[config.mk]
export PLATFORM = asap7
export DESIGN_NAME = mem_copy_monitor
export DESIGN_NICKNAME = d
export VERILOG_FILES = /design/src/rtl/mem_copy_monitor_pkg.sv /design/src/rtl/mem_copy_channel_fsm.sv /design/src/rtl/mem_copy_monitor.sv
export SDC_FILE = /design/constraint.sdc
export NUM_CORES = 1
export LEC_CHECK = 0
export ABC_CLOCK_PERIOD_IN_PS = 1559
export BUFFER_PORTS_ARGS = -buffer_cell BUFx2_ASAP7_75t_R
export CORE_MARGIN = 1.2
export CORE_UTILIZATION = 50
export CORNER = TC
export CTS_CLUSTER_DIAMETER = 40
export DETAILED_ROUTE_END_ITERATION = 10
export PLACE_DENSITY = 0.71
export SETUP_SLACK_MARGIN = 2.0
export SYNTH_ARGS = -nofsm -noshare
export SYNTH_HDL_FRONTEND = slang
export SYNTH_SLANG_ARGS = --single-unit
[constraint.sdc]
# times in ps, capacitances in fF
create_clock -name clk -period 1559 [get_ports clk]
set_clock_uncertainty 20 [all_clocks]
set_input_delay 155.9 -clock clk [delete_from_list [all_inputs] [get_ports clk]]
set_output_delay 155.9 -clock clk [all_outputs]
set_load 1 [all_outputs]
[src/rtl/mem_copy_monitor_pkg.sv]
// Shared types and helpers for the multi-channel memory-copy completion monitor.
//   chan_state_t    : per-channel FSM state (SEEK / DONE / TOUT)
//   idx_width()     : marker-index register width for a given marker count
//   wdog_width()    : watchdog counter width for a given timeout limit
//   expected_marker : marker value expected at a given index for a given lane width
//   IDX_W / WDOG_W  : widths for the default configuration (4 markers, 1024 cycles);
//                     modules derive their own widths from their parameters.
package mem_copy_monitor_pkg;

  typedef enum logic [1:0] {
    SEEK = 2'd0,
    DONE = 2'd1,
    TOUT = 2'd2
  } chan_state_t;

  // Lanes wider than this are not supported by expected_marker.
  localparam int unsigned MAX_MEM_BITS = 64;

  function automatic int idx_width(input int markers);
    int w;
    w = $clog2(markers);
    return (w < 1) ? 1 : w;
  endfunction

  function automatic int wdog_width(input int limit);
    int w;
    w = $clog2(limit + 1);
    return (w < 1) ? 1 : w;
  endfunction

  localparam int IDX_W  = idx_width(4);
  localparam int WDOG_W = wdog_width(1024);

  // Even indices expect all-ones, odd indices expect all-zeros.
  function automatic logic [MAX_MEM_BITS-1:0] expected_marker(input int unsigned idx,
                                                             input int unsigned width);
    logic [MAX_MEM_BITS-1:0] ones;
    ones = '0;
    for (int unsigned b = 0; b < MAX_MEM_BITS; b++) begin
      if (b < width) ones[b] = 1'b1;
    end
    return idx[0] ? '0 : ones;
  endfunction

endpackage

[src/rtl/mem_copy_channel_fsm.sv]
// One lane of the memory-copy monitor: tracks the alternating marker sequence,
// runs the watchdog and holds the lane's three status flags.
//   clk, rst       : clock, synchronous active-high reset
//   enable         : re-arm/hold at marker index 0 while high
//   lane           : this channel's slice of the memory output
//   transfer_done  : sticky completion flag (registered)
//   done_pulse     : one-cycle pulse when transfer_done rises (registered)
//   timeout        : sticky watchdog-expired flag (registered)
//   done_next      : next-state value of transfer_done (for the top's all_done)
//   pulse_next     : next-state value of done_pulse (for the top's counter)
module mem_copy_channel_fsm
  import mem_copy_monitor_pkg::*;
#(
  parameter int no_of_mem_bits = 2,
  parameter int no_of_markers  = 4,
  parameter int timeout_cycles = 1024
) (
  input  logic                      clk,
  input  logic                      rst,
  input  logic                      enable,
  input  logic [no_of_mem_bits-1:0] lane,
  output logic                      transfer_done,
  output logic                      done_pulse,
  output logic                      timeout,
  output logic                      done_next,
  output logic                      pulse_next
);

  localparam int IW = idx_width(no_of_markers);
  localparam int WW = wdog_width(timeout_cycles);
  localparam logic [IW-1:0] LAST_IDX  = IW'(no_of_markers - 1);
  localparam logic [WW-1:0] WDOG_LAST = WW'((timeout_cycles > 0) ? timeout_cycles - 1 : 0);
  localparam bit            WDOG_ON   = (timeout_cycles != 0);

  chan_state_t       state, state_nxt;
  logic [IW-1:0]     idx, idx_nxt;
  logic [WW-1:0]     wdog, wdog_nxt;
  logic              hit;
  logic              tout_nxt;

  assign hit = (lane == no_of_mem_bits'(expected_marker(int'(idx), no_of_mem_bits)));

  always_comb begin
    state_nxt = state;
    idx_nxt   = idx;
    wdog_nxt  = wdog;
    if (rst || enable) begin
      state_nxt = SEEK;
      idx_nxt   = '0;
      wdog_nxt  = '0;
    end else begin
      unique case (state)
        SEEK: begin
          // Completion is tested before expiry so a final marker on the
          // expiry cycle still counts as done.
          if (hit && idx == LAST_IDX) begin
            state_nxt = DONE;
          end else begin
            if (hit) idx_nxt = idx + 1'b1;
            if (WDOG_ON) begin
              if (wdog == WDOG_LAST) state_nxt = TOUT;
              else                   wdog_nxt  = wdog + 1'b1;
            end
          end
        end
        DONE:    state_nxt = DONE;
        TOUT:    state_nxt = TOUT;
        default: begin
          state_nxt = SEEK;
          idx_nxt   = '0;
          wdog_nxt  = '0;
        end
      endcase
    end
    done_next  = (state_nxt == DONE);
    tout_nxt   = (state_nxt == TOUT);
    pulse_next = (state == SEEK) && (state_nxt == DONE);
  end

  always_ff @(posedge clk) begin
    if (rst) begin
      state         <= SEEK;
      idx           <= '0;
      wdog          <= '0;
      transfer_done <= 1'b0;
      done_pulse    <= 1'b0;
      timeout       <= 1'b0;
    end else begin
      state         <= state_nxt;
      idx           <= idx_nxt;
      wdog          <= wdog_nxt;
      transfer_done <= done_next;
      done_pulse    <= pulse_next;
      timeout       <= tout_nxt;
    end
  end

endmodule

[src/rtl/mem_copy_monitor.sv]
// Multi-channel memory-copy completion monitor. Each channel watches its lane
// of the memory output for the alternating all-ones/all-zeros marker sequence.
//   clk, rst       : clock, synchronous active-high reset
//   enable         : per-channel re-arm/hold
//   data_in        : channel c occupies [c*no_of_mem_bits +: no_of_mem_bits]
//   transfer_done  : sticky per-channel done
//   done_pulse     : per-channel one-cycle done pulse
//   timeout        : sticky per-channel watchdog flag
//   all_done       : AND of transfer_done
//   transfer_count : saturating count of done pulses since rst
module mem_copy_monitor
  import mem_copy_monitor_pkg::*;
#(
  parameter int no_of_mem_bits = 2,
  parameter int no_of_channels = 4,
  parameter int no_of_markers  = 4,
  parameter int timeout_cycles = 1024,
  parameter int count_width    = 8
) (
  input  logic                                     clk,
  input  logic                                     rst,
  input  logic [no_of_channels-1:0]                enable,
  input  logic [no_of_channels*no_of_mem_bits-1:0] data_in,
  output logic [no_of_channels-1:0]                transfer_done,
  output logic [no_of_channels-1:0]                done_pulse,
  output logic [no_of_channels-1:0]                timeout,
  output logic                                     all_done,
  output logic [count_width-1:0]                   transfer_count
);

  localparam int POP_W = $clog2(no_of_channels + 1);
  localparam int SUM_W = ((count_width > POP_W) ? count_width : POP_W) + 1;
  localparam logic [SUM_W-1:0] CNT_MAX = SUM_W'({count_width{1'b1}});

  logic [no_of_channels-1:0] done_next;
  logic [no_of_channels-1:0] pulse_next;
  logic [POP_W-1:0]          pop;
  logic [SUM_W-1:0]          sum;
  logic [count_width-1:0]    count_nxt;

  for (genvar c = 0; c < no_of_channels; c++) begin : g_chan
    mem_copy_channel_fsm #(
      .no_of_mem_bits (no_of_mem_bits),
      .no_of_markers  (no_of_markers),
      .timeout_cycles (timeout_cycles)
    ) u_fsm (
      .clk           (clk),
      .rst           (rst),
      .enable        (enable[c]),
      .lane          (data_in[c*no_of_mem_bits +: no_of_mem_bits]),
      .transfer_done (transfer_done[c]),
      .done_pulse    (done_pulse[c]),
      .timeout       (timeout[c]),
      .done_next     (done_next[c]),
      .pulse_next    (pulse_next[c])
    );
  end

  // Counting next-state pulses keeps the counter in step with done_pulse and
  // credits simultaneous completions individually.
  always_comb begin
    pop = '0;
    for (int unsigned c = 0; c < no_of_channels; c++) begin
      pop = pop + POP_W'(pulse_next[c]);
    end
    sum       = SUM_W'(transfer_count) + SUM_W'(pop);
    count_nxt = (sum > CNT_MAX) ? count_width'(CNT_MAX) : count_width'(sum);
  end

  always_ff @(posedge clk) begin
    if (rst) begin
      all_done       <= 1'b0;
      transfer_count <= '0;
    end else begin
      all_done       <= &done_next;
      transfer_count <= count_nxt;
    end
  end

endmodule

# --- Yosys cells after proc, flatten, opt, wreduce, memory -nomap -nowiden ---
# Index checks and enable logic that the tools add are counted.
classes:
  add_sub_neg: 12
  n_lt_le_gt_ge: 1
  eq_ne: 40
  muxes: 45
  bitwise: 4
  reduce_logical: 33
ops:
  columns: ["cell", "n"]
  rows:
  - ["11-bit 2-to-1 mux", 8]
  - ["11-bit case mux with 2 select lines", 4]
  - ["2-bit 2-to-1 mux", 24]
  - ["11-bit by 1-bit adder with 11-bit output, second input constant", 4]
  - ["11-bit by 10-bit == test with 1-bit output, second input constant", 4]
  - ["2-bit == test, second input constant", 12]
  - ["2-bit case mux with 3 select lines", 4]
  - ["3-bit AND reduction", 8]
  - ["2-bit by 1-bit == test with 1-bit output, second input constant", 8]
  - ["2-bit inequality test, second input constant", 8]
  - ["2-bit case mux with 2 select lines", 4]
  - ["2-bit OR reduction", 8]
  - ["8-bit by 3-bit adder with 9-bit output", 1]
  - ["9-bit by 8-bit greater-than comparator with 1-bit output, second input constant", 1]
  - ["2-bit by 1-bit adder with 2-bit output, second input constant", 4]
  - ["2-bit == test", 4]
  - ["1-bit logical AND", 8]
  - ["2-bit logical NOT", 4]
  - ["8-bit 2-to-1 mux", 1]
  - ["2-bit by 1-bit inequality test with 1-bit output, second input constant", 4]
  - ["1-bit logical OR", 4]
  - ["1-bit NOT", 4]
  - ["4-bit AND reduction", 1]
  - ["2-bit by 1-bit adder with 3-bit output", 1]
  - ["other kinds (2)", 2]
word_totals:
  ff_bits: 81
  inputBits: 14
  out_inout_bits: 21
  elab_cells: 161

# --- Longest topological paths before layout ---
# Gate-level depths: netlist of run 1.
logic_depth:
  ltp_word: 14
  ltp_mapped: 14
  mapped_depth_nobuf: 13

# --- Hierarchy ---
# From an unflattened synthesis of run 1, not the netlist that was laid out.
hier_totals:
  cells_unflattened: 458
  hier_area_um2: 56.046
by_module_without_submodules:
  columns: ["mod", "instances", "cells_each", "area_each_um2", "seq_area_each_um2"]
  rows:
  - ["mem_copy_channel_fsm", 4, 100, 12.218, 4.666]
  - ["mem_copy_monitor", 1, 58, 7.173, 2.624]

# --- Least setup slack after synthesis of run 1 ---
# OpenSTA, ideal clock, no wires.
synth_timing:
  path_type: "input-to-reg"
  start: "in rst"
  end: "reg transfer_count[5]"
  setup_time_ps: 20.4
  arrival_ps: 604.8
  t_required_ps: 1518.6
  slack_ps: 913.8
  path_stages: 13
  n_path_buf: 2
  path_cell_list: "BUFx2 > NOR2x1 > OA211x2 > BUFx2 > AND2x2 > FAx1 > FAx1 > INVx1 > FAx1 > AND3x1 > AND5x1 > OR3x1 > AND3x1"
synth_via:
  word_cells_on_any_way: 22
  classes_between: "4 x add/sub; 1 x order compare; 4 x eq/ne; 5 x mux; 8 x reduce/logical"
synth_lines:
  columns: ["element", "line", "rtl"]
  rows:
  - ["start: declaration", "mem_copy_monitor.sv:21", "input logic rst,"]
  - ["1-bit logical OR (*)", "mem_copy_channel_fsm.sv:47", "if (rst || enable) begin"]
  - ["2-bit 2-to-1 mux (*)", "mem_copy_channel_fsm.sv:47", null]
  - ["2-bit by 1-bit == test with 1-bit output (*)", "mem_copy_channel_fsm.sv:77", "pulse_next = (state == SEEK) && (state_nxt == DONE);"]
  - ["1-bit logical AND (*)", "mem_copy_channel_fsm.sv:77", null]
  - ["net g_chan[2].u_fsm.pulse_next", "mem_copy_channel_fsm.sv:26", "output logic pulse_next"]
  - ["2-bit by 1-bit adder with 3-bit output (*)", "mem_copy_monitor.sv:64", "pop = pop + POP_W'(pulse_next[c]);"]
  - ["3-bit by 1-bit adder with 3-bit output (*)", "mem_copy_monitor.sv:64", null]
  - ["8-bit by 3-bit adder with 9-bit output (*)", "mem_copy_monitor.sv:66", "sum = SUM_W'(transfer_count) + SUM_W'(pop);"]
  - ["9-bit by 8-bit greater-than comparator with 1-bit output", "mem_copy_monitor.sv:67", "count_nxt = (sum > CNT_MAX) ? count_width'(CNT_MAX) : count_width'(sum);"]
  - ["8-bit 2-to-1 mux (*)", "mem_copy_monitor.sv:67", null]
  - ["end signal: assignment", "mem_copy_monitor.sv:76", "transfer_count <= count_nxt;"]
  - ["end: declaration", "mem_copy_monitor.sv:28", "output logic [count_width-1:0] transfer_count"]
# The timed path passes the listed nets; every way through them passes the cells marked *.
# A chain may end at the register's enable or synchronous reset.

# --- Final worst setup path of run 1 ---
layout_timing:
  start: "in rst"
  end: "reg transfer_count[5]"
layout_via:
  elab_chain_cells: 10
  word_cells_on_any_way: 22
  classes_between: "4 x add/sub; 1 x order compare; 4 x eq/ne; 5 x mux; 8 x reduce/logical"
layout_lines:
  columns: ["element", "line"]
  rows:
  - ["1-bit logical OR (*)", "mem_copy_channel_fsm.sv:47"]
  - ["2-bit 2-to-1 mux (*)", "mem_copy_channel_fsm.sv:47"]
  - ["2-bit by 1-bit == test with 1-bit output (*)", "mem_copy_channel_fsm.sv:77"]
  - ["1-bit logical AND (*)", "mem_copy_channel_fsm.sv:77"]
  - ["net g_chan[0].u_fsm.pulse_next", "mem_copy_channel_fsm.sv:26"]
  - ["1-bit by 1-bit adder with 2-bit output (*)", "mem_copy_monitor.sv:64"]
  - ["2-bit by 1-bit adder with 3-bit output (*)", "mem_copy_monitor.sv:64"]
  - ["3-bit by 1-bit adder with 3-bit output (*)", "mem_copy_monitor.sv:64"]
  - ["8-bit by 3-bit adder with 9-bit output (*)", "mem_copy_monitor.sv:66"]
  - ["9-bit by 8-bit greater-than comparator with 1-bit output", "mem_copy_monitor.sv:67"]
  - ["8-bit 2-to-1 mux (*)", "mem_copy_monitor.sv:67"]
# Marks and branches as above.

==> impl_metrics.env, run 1 <==
export IMPL_status="complete, no violations"
export IMPL_drtPass1Iterations=4
export IMPL_min_period_over_period=0.4151
export IMPL_switchingPower_mw=0.02283
export IMPL_gr_total_overflow=0
export IMPL_drt_iter0_markers=111
export IMPL_areaGrowthSynthToFinish_pct=6.832
export IMPL_hold_path_class="flop to flop"
export IMPL_die_h_microns=13.01
export IMPL_crit_top_cell="FAx1"
export IMPL_final_cell_mix="INVx1 (83), DFFHQNx1 (73), BUFx2 (44)"
export IMPL_layout_commonest_cell="INVx1"
export IMPL_max_freq_ghz=1.545
export IMPL_fin_cells=572
export IMPL_placed_cells=556
export IMPL_layout_nets=508
export IMPL_syn_cell_area_sq_um=56.34
export IMPL_p_total_mw=0.09384
export IMPL_start_kind="input pin"
export IMPL_io_pins=35
export IMPL_diodes=0
export IMPL_p_int_mw=0.07096
export IMPL_grt_pass1_vias=3745
export IMPL_via_per_inst=7.149
export IMPL_critical_path_max_fanout=21
export IMPL_clk_latency_ps=66
export IMPL_pwr_share_clk=0.361
export IMPL_synth_seq_area_share=0.3778
export IMPL_layout_drive_gt1_share=0.2560
export IMPL_portBuffers=34
export IMPL_arrival_ps=676
export IMPL_end_kind="flop"
export IMPL_cp_slowest_stage_delay_ps=78
export IMPL_multi_input_area_sq_um=29.07
export IMPL_cts_tree="built"
export IMPL_hold_viol=0
export IMPL_yosys_area_share_xor_xnor=0.008540
export IMPL_ys_warn_count=1
export IMPL_crit_type="input pin to flop"
export IMPL_synth_nets=495
export IMPL_fin_ws_ps=911.9
export IMPL_synth_ff_type="DFFHQNx1"
export IMPL_report_final_setup_viol=0
export IMPL_fin_tns_setup_ps=0
export IMPL_power_frac_seq=0.596
export IMPL_slew_headroom=0.5728
export IMPL_cts_root_buf="BUFx2"
export IMPL_start_util=0.5215
export IMPL_cts_resized=0
export IMPL_yosys_area_share_adder=0.01320
export IMPL_required_ps=1587
export IMPL_gp_congestion=0.5251
export IMPL_grt_start_max_net_pins=24
export IMPL_synth_simple_area_share=0.3051
export IMPL_ctsHoldBuffers=0
export IMPL_comb_power_share=0.043
export IMPL_clkTransAtPathRegs_ps=38
export IMPL_peakVddDrop_mv=0.5685
export IMPL_drv_slew=0
export IMPL_rsz0062_at_grt="no"
export IMPL_detail_route_wl_per_cell_microns=1.691
export IMPL_die_w_microns=13.01
export IMPL_swShare=0.2433
export IMPL_clock_sinks=73
export IMPL_grt_pass1_wl_microns=1596
export IMPL_post_place_ws_ps=842.5
export IMPL_nFillCells=599
export IMPL_rows=38
export IMPL_drc=0
export IMPL_syn_inst=478
export IMPL_dp_hpwl_microns=698.9
export IMPL_htreeDepth=3
export IMPL_via_count=4089
export IMPL_power_leakage_nw=57.75
export IMPL_synth_distinct_cells=32
export IMPL_grt_usage=0.07041
export IMPL_core_area_sq_um=108.0
export IMPL_ant_nets=0
export IMPL_crit_chain="BUFx2, NOR2x1, OA211x2, AND2x2, FAx1, FAx1, INVx1, FAx1, AND3x1, AND5x1, OR3x1, AND3x1"
export IMPL_synth_comb_area_leader="simple AND/OR/NAND/NOR gates"
export IMPL_avgSynthCellArea_sq_um=0.1179
export IMPL_fin_crit_ps=647.1
export IMPL_dieArea_sq_um=169.4
export IMPL_numCtsBuffers=9
export IMPL_synth_compound_area_frac=0.1892
export IMPL_postCtsSetupBuffers=0
export IMPL_regArea_sq_um=21.29
export IMPL_async_flop_share=0
export IMPL_clk_path_buf_depth=2
export IMPL_drv_cap=0
export IMPL_worst_pin_slew_ps=136.7
export IMPL_p_per_area_nw_per_um2=1559
export IMPL_synth_seq_cells=73
export IMPL_slowest_stage="FAx1"
export IMPL_wl_microns=967
[area by class of cell]
type / count / area share
Clock buffer: 13 / 0.02083
Clock inverter: 3 / 0.004118
Tap cell: 76 / 0.03682
Timing Repair Buffer: 34 / 0.04118
Multi-Input combinational cell: 290 / 0.4830
Sequential cell: 73 / 0.3537
Inverter: 83 / 0.06032
[power by group through the flow]
stage / logic [mW] / registers [mW] / clock network, mW
floorplan: 0.00311 / 0.0584 / 0
global placement: 0.00397 / 0.0585 / 0
detailed placement: 0.00405 / 0.0585 / 0
CTS: 0.00406 / 0.0559 / 0.0342
global route: 0.00426 / 0.0560 / 0.0359
finish: 0.00407 / 0.0559 / 0.0338
[synthesized netlist by cell type (7+ instances only)]
library cell / instances / share of area
OR4x1: 24 / 0.043
OR5x1: 7 / 0.014
NAND2x1: 12 / 0.019
OA211x2: 10 / 0.021
OAI21x1: 9 / 0.019
INVx1: 83 / 0.064
OR3x1: 22 / 0.034
AND2x2: 19 / 0.030
AND3x1: 34 / 0.053
DFFHQNx1: 73 / 0.38
AO32x1: 19 / 0.039
AND4x1: 15 / 0.027
OR2x2: 17 / 0.026
AO21x1: 33 / 0.051
NOR2x1: 21 / 0.033
OA21x2: 19 / 0.034
BUFx2: 31 / 0.040
[sequential cells by signal, summed over array words and instances (netlist names)]
register,flops
g_chan.u_fsm.state,5
g_chan.u_fsm.transfer_done,3
g_chan.u_fsm.idx,8
all_done,1
transfer_count,8
g_chan.u_fsm.done_pulse,4
g_chan.u_fsm.wdog,44
[metal layers]
layer	up-vias	wire, microns	track usage
M1	1677	-	-
M2	2168	422	0.1699
M3	216	441	0.1312
M4	28	81	0.02359
M5	0	22	0.02037
M6	0	0	0
M7	-	0	0
[worst paths after layout]
check	to	startpoint	cells past startpoint	slack, ps
worst max-delay path	transfer_count[5]	rst	12	912
worst min register to register	g_chan[2].u_fsm.wdog[10]	g_chan[2].u_fsm.wdog[10]	1	31
worst max register to register	transfer_count[5]	g_chan[2].u_fsm.idx[0]	12	1020
worst min-delay path	g_chan[2].u_fsm.wdog[10]	g_chan[2].u_fsm.wdog[10]	1	31
[critical path: cells and delay by family]
| kind | cells | cell delay, ps |
|---|---|---|
| compound gates | 1 | 71 |
| fa+ha+maj | 3 | 155 |
| buf+inv | 2 | 55 |
| simple gates | 6 | 232 |
[cells by family after synthesis]
group | after synthesis
and+or+nand+nor | 183
xor gates and xnor gates | 3
AOI/OAI and AO/OA | 100
adders and majority gates | 4
buffers and inverters | 115
DFF | 73
[per-stage QoR]
step	cell area (sq um)	utilization	hold WS, ps
after floorplan	56.34	-	29.83
after global placement	58.68	0.5432	31.70
after detailed placement	58.68	0.5432	31.74
after CTS	60.19	0.5571	30.78
after global routing	60.19	0.5571	34.80
final	60.19	0.5571	30.83
(Power assumes the default switching activity.)
==> run 2: changes to the inputs <==
--- a/config.mk
+++ b/config.mk
@@ -5,7 +5,7 @@
 export SDC_FILE = /design/constraint.sdc
 export NUM_CORES = 1
 export LEC_CHECK = 0
-export ABC_CLOCK_PERIOD_IN_PS = 1559
+export ABC_CLOCK_PERIOD_IN_PS = 626
 export BUFFER_PORTS_ARGS = -buffer_cell BUFx2_ASAP7_75t_R
 export CORE_MARGIN = 1.2
 export CORE_UTILIZATION = 50
==> constraint.sdc (replaced) <==
# times in ps, capacitances in fF
create_clock -name clk -period 626 [get_ports clk]
set_clock_uncertainty 20 [all_clocks]
set_input_delay 62.6 -clock clk [delete_from_list [all_inputs] [get_ports clk]]
set_output_delay 62.6 -clock clk [all_outputs]
set_load 1 [all_outputs]
==> run 2 against run 1 <==
Effect of this change: flip-flop and latch count stayed put; critical path depth stayed put; worst setup slack worse by 820 ps; count of clock-buffer cells in the layout stayed put; first-iteration DRC count is 38% higher; final cell count is 1.0% higher; register-to-register slack worse by 930 ps; worst hold slack worse by 17 ps; highest routed layer unchanged.
==> impl_metrics.env, run 2 (synthesized netlist as in run 1, its figures left out) <==
export IMPL_path_depth=12
export IMPL_worst_pin_slew_ps=88.12
export IMPL_finish_utilization=0.5601
export IMPL_required_ps=657
export IMPL_drc=0
export IMPL_r2r_slack_ps=89
export IMPL_diodes=0
export IMPL_gp_congestion=0.5225
export IMPL_io_pins=35
export IMPL_slew_headroom=0.7246
export IMPL_layout_commonest_cell="INVx1"
export IMPL_postCtsSetupBuffers=0
export IMPL_drtPass1Iterations=3
export IMPL_portBuffers=34
export IMPL_wl_microns=966
export IMPL_cp_endpoint="transfer_count[5]"
export IMPL_cts_tree="built"
export IMPL_p_per_area_nw_per_um2=3718
export IMPL_r2r_cells=12
export IMPL_crit_type="flop to flop"
export IMPL_p_total_mw=0.2250
export IMPL_core_area_sq_um=108.0
export IMPL_largest_reg_flops=44
export IMPL_fin_tns_setup_ps=0
export IMPL_cp_slowest_stage_delay_ps=69
export IMPL_fin_cells=578
export IMPL_layout_drive_gt1_share=0.2649
export IMPL_hold_path_class="input pin to flop"
export IMPL_drv_cap=0
export IMPL_rows=38
export IMPL_ant_nets=0
export IMPL_dieArea_sq_um=169.4
export IMPL_layout_nets=515
export IMPL_cp_top_family="simple AND/OR/NAND/NOR gates"
export IMPL_detail_route_wl_per_cell_microns=1.671
export IMPL_clkTransAtPathRegs_ps=35
export IMPL_worstReg2RegEnd="transfer_count[5]"
export IMPL_crit_top_cell="FAx1"
export IMPL_r2r_start="g_chan[2].u_fsm.idx[0]"
export IMPL_arrival_ps=568
export IMPL_slowest_stage="DFFHQNx1"
export IMPL_peakVddDrop_mv=1.988
export IMPL_grt_usage=0.07190
export IMPL_htreeDepth=3
export IMPL_final_cell_mix="INVx1 (83), DFFHQNx1 (73), BUFx2 (49)"
export IMPL_drv_slew=0
export IMPL_report_final_setup_viol=0
export IMPL_via_per_inst=6.979
export IMPL_fin_crit_ps=537.1
export IMPL_die_h_microns=13.01
export IMPL_reg_top3="g_chan.u_fsm.wdog (44), g_chan.u_fsm.idx (8), transfer_count (8)"
export IMPL_multi_input_area_sq_um=29.07
export IMPL_min_period_over_period=0.8580
export IMPL_finalHoldWorstSlack_ps=13.93
export IMPL_path_buf_inv=2
export IMPL_placed_cells=559
export IMPL_drt_iter0_markers=153
export IMPL_areaGrowthSynthToFinish_pct=7.402
export IMPL_power_leakage_nw=58.10
export IMPL_busiest_layer="M2"
export IMPL_gr_total_overflow=0
export IMPL_grtUsagem3=0.1360
export IMPL_ctsHoldBuffers=3
export IMPL_clock_sinks=73
export IMPL_nFillCells=606
export IMPL_m2_usage=0.1654
export IMPL_grt_pass1_wl_microns=1620
export IMPL_start_util=0.5215
export IMPL_start_kind="flop"
export IMPL_hold_viol=0
export IMPL_use_m4=0.03384
export IMPL_grt_start_max_net_pins=24
export IMPL_die_w_microns=13.01
export IMPL_grt_pass1_vias=3746
export IMPL_max_freq_ghz=1.862
export IMPL_clk_path_buf_depth=2
export IMPL_regArea_sq_um=21.29
export IMPL_dp_hpwl_microns=703.2
export IMPL_cts_root_buf="BUFx2"
export IMPL_clk_latency_ps=65
export IMPL_crit_chain="OR4x1, INVx1, OA211x2, AND2x2, FAx1, FAx1, INVx1, FAx1, AND3x1, AND5x1, OR3x1, AND3x1"
export IMPL_cts_resized=0
export IMPL_end_kind="flop"
export IMPL_rsz0062_at_grt="no"
export IMPL_numCtsBuffers=9
export IMPL_cp_startpoint="g_chan[2].u_fsm.idx[0]"
export IMPL_status="complete, no violations"
export IMPL_regMostFlops="g_chan.u_fsm.wdog"
export IMPL_critical_path_max_fanout=6
export IMPL_via_count=4034
## run 2: changes by cell type in the layout (fill, tap and decap cells not counted)
cell	change
BUFx3	+3
BUFx2	+5
INVx5	-1
BUFx10	-1
## run 2: final cells by class
class	instances	share of cell area
Clock buffer	13	0.01855
Tap cell	76	0.03663
Multi-Input combinational cell	290	0.4805
Timing Repair Buffer	41	0.05012
Sequential cell	73	0.3518
Inverter	83	0.06000
Clock inverter	2	0.002410
## run 2: where the power goes
group,internal [mW],total [mW],switching (mW),leakage [nW]
logic,0.00500,0.0108,0.00580,40.7
clock network,0.0283,0.0748,0.0465,1.35
registers,0.138,0.139,0.00137,16.0
total,0.171,0.225,0.0537,58.1
## run 2: metrics by stage
| stage | setup slack [ps] | cell area [sq um] |
|---|---|---|
| after floorplan | 74.13 | 56.34 |
| final | 88.91 | 60.51 |
| after global placement | 76.70 | 58.95 |
| after CTS | 89.86 | 60.43 |
| after global routing | 64.85 | 60.51 |
| after detailed placement | 70.27 | 58.95 |
## run 2: worst reg2reg max path, stage by stage (launching register included)
cell	delay, ps
DFFHQNx1	69
OR4x1	47
INVx1	19
OA211x2	34
AND2x2	25
FAx1	64
FAx1	37
INVx1	26
FAx1	41
AND3x1	37
AND5x1	56
OR3x1	24
AND3x1	24
## run 2: how the worst min path moves through the flow
stage	slack, ps	end	start	depth (start not counted)
global placement	32	g_chan[2].u_fsm.wdog[10]	g_chan[2].u_fsm.wdog[10]	1
CTS	1	g_chan[2].u_fsm.idx[1]	enable[2]	3
floorplan	30	g_chan[2].u_fsm.wdog[10]	g_chan[2].u_fsm.wdog[10]	1
detailed placement	32	g_chan[2].u_fsm.wdog[10]	g_chan[2].u_fsm.wdog[10]	1
finish	14	g_chan[1].u_fsm.idx[0]	data_in[3]	3
global route	9	g_chan[1].u_fsm.idx[0]	data_in[3]	3
## run 2: layer usage
metal  up-vias  routed length (microns)
M7           -                        0
M6           0                        0
M5           0                       18
M4          17                       86
M3         190                      460
M2        2137                      401
M1        1690                        -
==> run 3: changes to the inputs <==
--- a/config.mk
+++ b/config.mk
@@ -12,7 +12,7 @@
 export CORNER = TC
 export CTS_CLUSTER_DIAMETER = 40
 export DETAILED_ROUTE_END_ITERATION = 10
-export PLACE_DENSITY = 0.71
+export PLACE_DENSITY = 0.8
 export SETUP_SLACK_MARGIN = 2.0
 export SYNTH_ARGS = -nofsm -noshare
 export SYNTH_HDL_FRONTEND = slang
==> run 3 against run 2 <==
Effect of this change: sequential share of layout area decreased by 0.076 points; non-clock buffer count unchanged; combinational power about the same; highest routed layer unchanged; critical path type unchanged; first-iteration DRC count decreased by 16%; critical endpoint unchanged; utilization increased by 0.12 points; via count increased by 0.32%; clock power increased by 7.0%; flip-flop and latch count unchanged; routed wire length increased by 1.6%; worst hold slack got worse by 6.2 ps; largest cell class unchanged.
==> impl_metrics.env, run 3 (synthesized netlist as in run 1, its figures left out) <==
export IMPL_postCtsSetupBuffers=0
export IMPL_r2r_start="g_chan[2].u_fsm.idx[0]"
export IMPL_hold_path_class="input pin to flop"
export IMPL_layout_commonest_cell="INVx1"
export IMPL_finish_utilization=0.5613
export IMPL_crit_chain="OR4x1, INVx1, OA211x2, AND2x2, FAx1, FAx1, INVx1, FAx1, AND3x1, AND5x1, OR3x1, AND3x1"
export IMPL_areaGrowthSynthToFinish_pct=7.635
export IMPL_max_freq_ghz=1.870
export IMPL_htreeDepth=3
export IMPL_regMostFlops="g_chan.u_fsm.wdog"
export IMPL_worstReg2RegEnd="transfer_count[5]"
export IMPL_reg_top3="g_chan.u_fsm.wdog (44), g_chan.u_fsm.idx (8), transfer_count (8)"
export IMPL_fin_tns_setup_ps=0
export IMPL_core_area_sq_um=108.0
export IMPL_largest_reg_flops=44
export IMPL_min_from="enable[2]"
export IMPL_grt_pass1_wl_microns=1629
export IMPL_m3WireLength_microns=478
export IMPL_via_count=4047
export IMPL_wl_m2_microns=398
export IMPL_r2r_cells=12
export IMPL_drc=0
export IMPL_min_period_over_period=0.8540
export IMPL_grt_usage=0.07312
export IMPL_io_pins=35
export IMPL_detail_route_wl_per_cell_microns=1.697
export IMPL_cts_resized=0
export IMPL_p_per_area_nw_per_um2=3795
export IMPL_clk_latency_ps=66
export IMPL_cts_tree="built"
export IMPL_grt_pass1_vias=3764
export IMPL_clock_sinks=73
export IMPL_cp_startpoint="g_chan[2].u_fsm.idx[0]"
export IMPL_slew_headroom=0.7177
export IMPL_dp_hpwl_microns=719.4
export IMPL_fin_ws_ps=91.38
export IMPL_drtPass1Iterations=4
export IMPL_numCtsBuffers=9
export IMPL_die_w_microns=13.01
export IMPL_layout_drive_gt1_share=0.2649
export IMPL_cp_top_family="simple AND/OR/NAND/NOR gates"
export IMPL_fin_crit_ps=534.6
export IMPL_min_path_cells=3
export IMPL_dieArea_sq_um=169.4
export IMPL_diodes=0
export IMPL_ctsHoldBuffers=1
export IMPL_worst_pin_slew_ps=90.32
export IMPL_rsz0062_at_grt="no"
export IMPL_layout_nets=515
export IMPL_drv_slew=0
export IMPL_required_ps=660
export IMPL_wl_m4_microns=80
export IMPL_hold_viol=0
export IMPL_slowest_stage="DFFHQNx1"
export IMPL_path_buf_inv=2
export IMPL_clkTransAtPathRegs_ps=33
export IMPL_start_kind="flop"
export IMPL_gp_congestion=0.5174
export IMPL_drv_cap=0
export IMPL_end_kind="flop"
export IMPL_crit_top_cell="FAx1"
export IMPL_post_place_ws_ps=68.43
export IMPL_arrival_ps=569
export IMPL_gr_total_overflow=0
export IMPL_rows=38
export IMPL_power_leakage_nw=58.36
export IMPL_cts_root_buf="BUFx2"
export IMPL_wl_microns=981
export IMPL_clk_path_buf_depth=2
export IMPL_start_util=0.5215
export IMPL_drt_iter0_markers=129
export IMPL_r2r_slack_ps=91
export IMPL_cp_slowest_stage_delay_ps=69
export IMPL_final_cell_mix="INVx1 (83), DFFHQNx1 (73), BUFx2 (47)"
export IMPL_hold_path_end="g_chan[2].u_fsm.wdog[10]"
export IMPL_die_h_microns=13.01
export IMPL_ant_nets=0
export IMPL_critical_path_max_fanout=6
export IMPL_via_per_inst=7.002
export IMPL_status="complete, no violations"
export IMPL_crit_type="flop to flop"
export IMPL_portBuffers=34
export IMPL_report_final_setup_viol=0
export IMPL_peakVddDrop_mv=2.219
export IMPL_grt_start_max_net_pins=24
==> run 3: through the flow <==
stage | hold WS, ps | instances | total power, mW | cell area (sq um)
2_1_floorplan | 29.83 | 478 | 0.1531 | 56.34
3_3_place_gp | 31.66 | 559 | 0.1558 | 58.95
5_1_grt | 2.155 | 578 | 0.2361 | 60.64
4_1_cts | 1.044 | 575 | 0.2314 | 60.42
6_report | 7.719 | 578 | 0.2301 | 60.64
3_5_place_dp | 31.77 | 559 | 0.1560 | 58.95
==> run 3: layout make-up <==
cell class / instances / area (sq um)
clock buffer: 14 / 1.327
clock inverter: 1 / 0.07290
fill: 562 / 47.40
inverter: 83 / 3.630
multi-input combinational: 290 / 29.07
sequential: 73 / 21.29
tap: 76 / 2.216
timing repair buffer: 41 / 3.033
==> run 3: routing by layer <==
layer,part of all wire,up-vias,track usage
M7,0,-,0
M3,0.49,159,0.1401
M2,0.41,2170,0.1623
M5,0.024,0,0.02086
M6,0,0,0
M4,0.082,28,0.03527
M1,-,1690,-
==> run 3: worst max path at each step <==
stage | endpoint | slack (ps) | depth (start not counted)
finish | transfer_count[5] | 91 | 12
global route | transfer_count[5] | 80 | 12
CTS | transfer_count[5] | 90 | 12
detailed placement | transfer_count[5] | 68 | 13
global placement | transfer_count[5] | 78 | 13
floorplan | transfer_count[5] | 74 | 13
==> run 3: worst reg2reg max path: stages, from the launching register on <==
cell	delay, ps
DFFHQNx1	69
OR4x1	48
INVx1	19
OA211x2	34
AND2x2	25
FAx1	64
FAx1	37
INVx1	25
FAx1	42
AND3x1	38
AND5x1	57
OR3x1	24
AND3x1	23
==> run 3: power breakdown <==
group          switching, mW  internal (mW)  leakage [nW]
logic                0.00580        0.00493          40.8
registers            0.00137          0.138          16.0
clock network         0.0468         0.0332          1.54
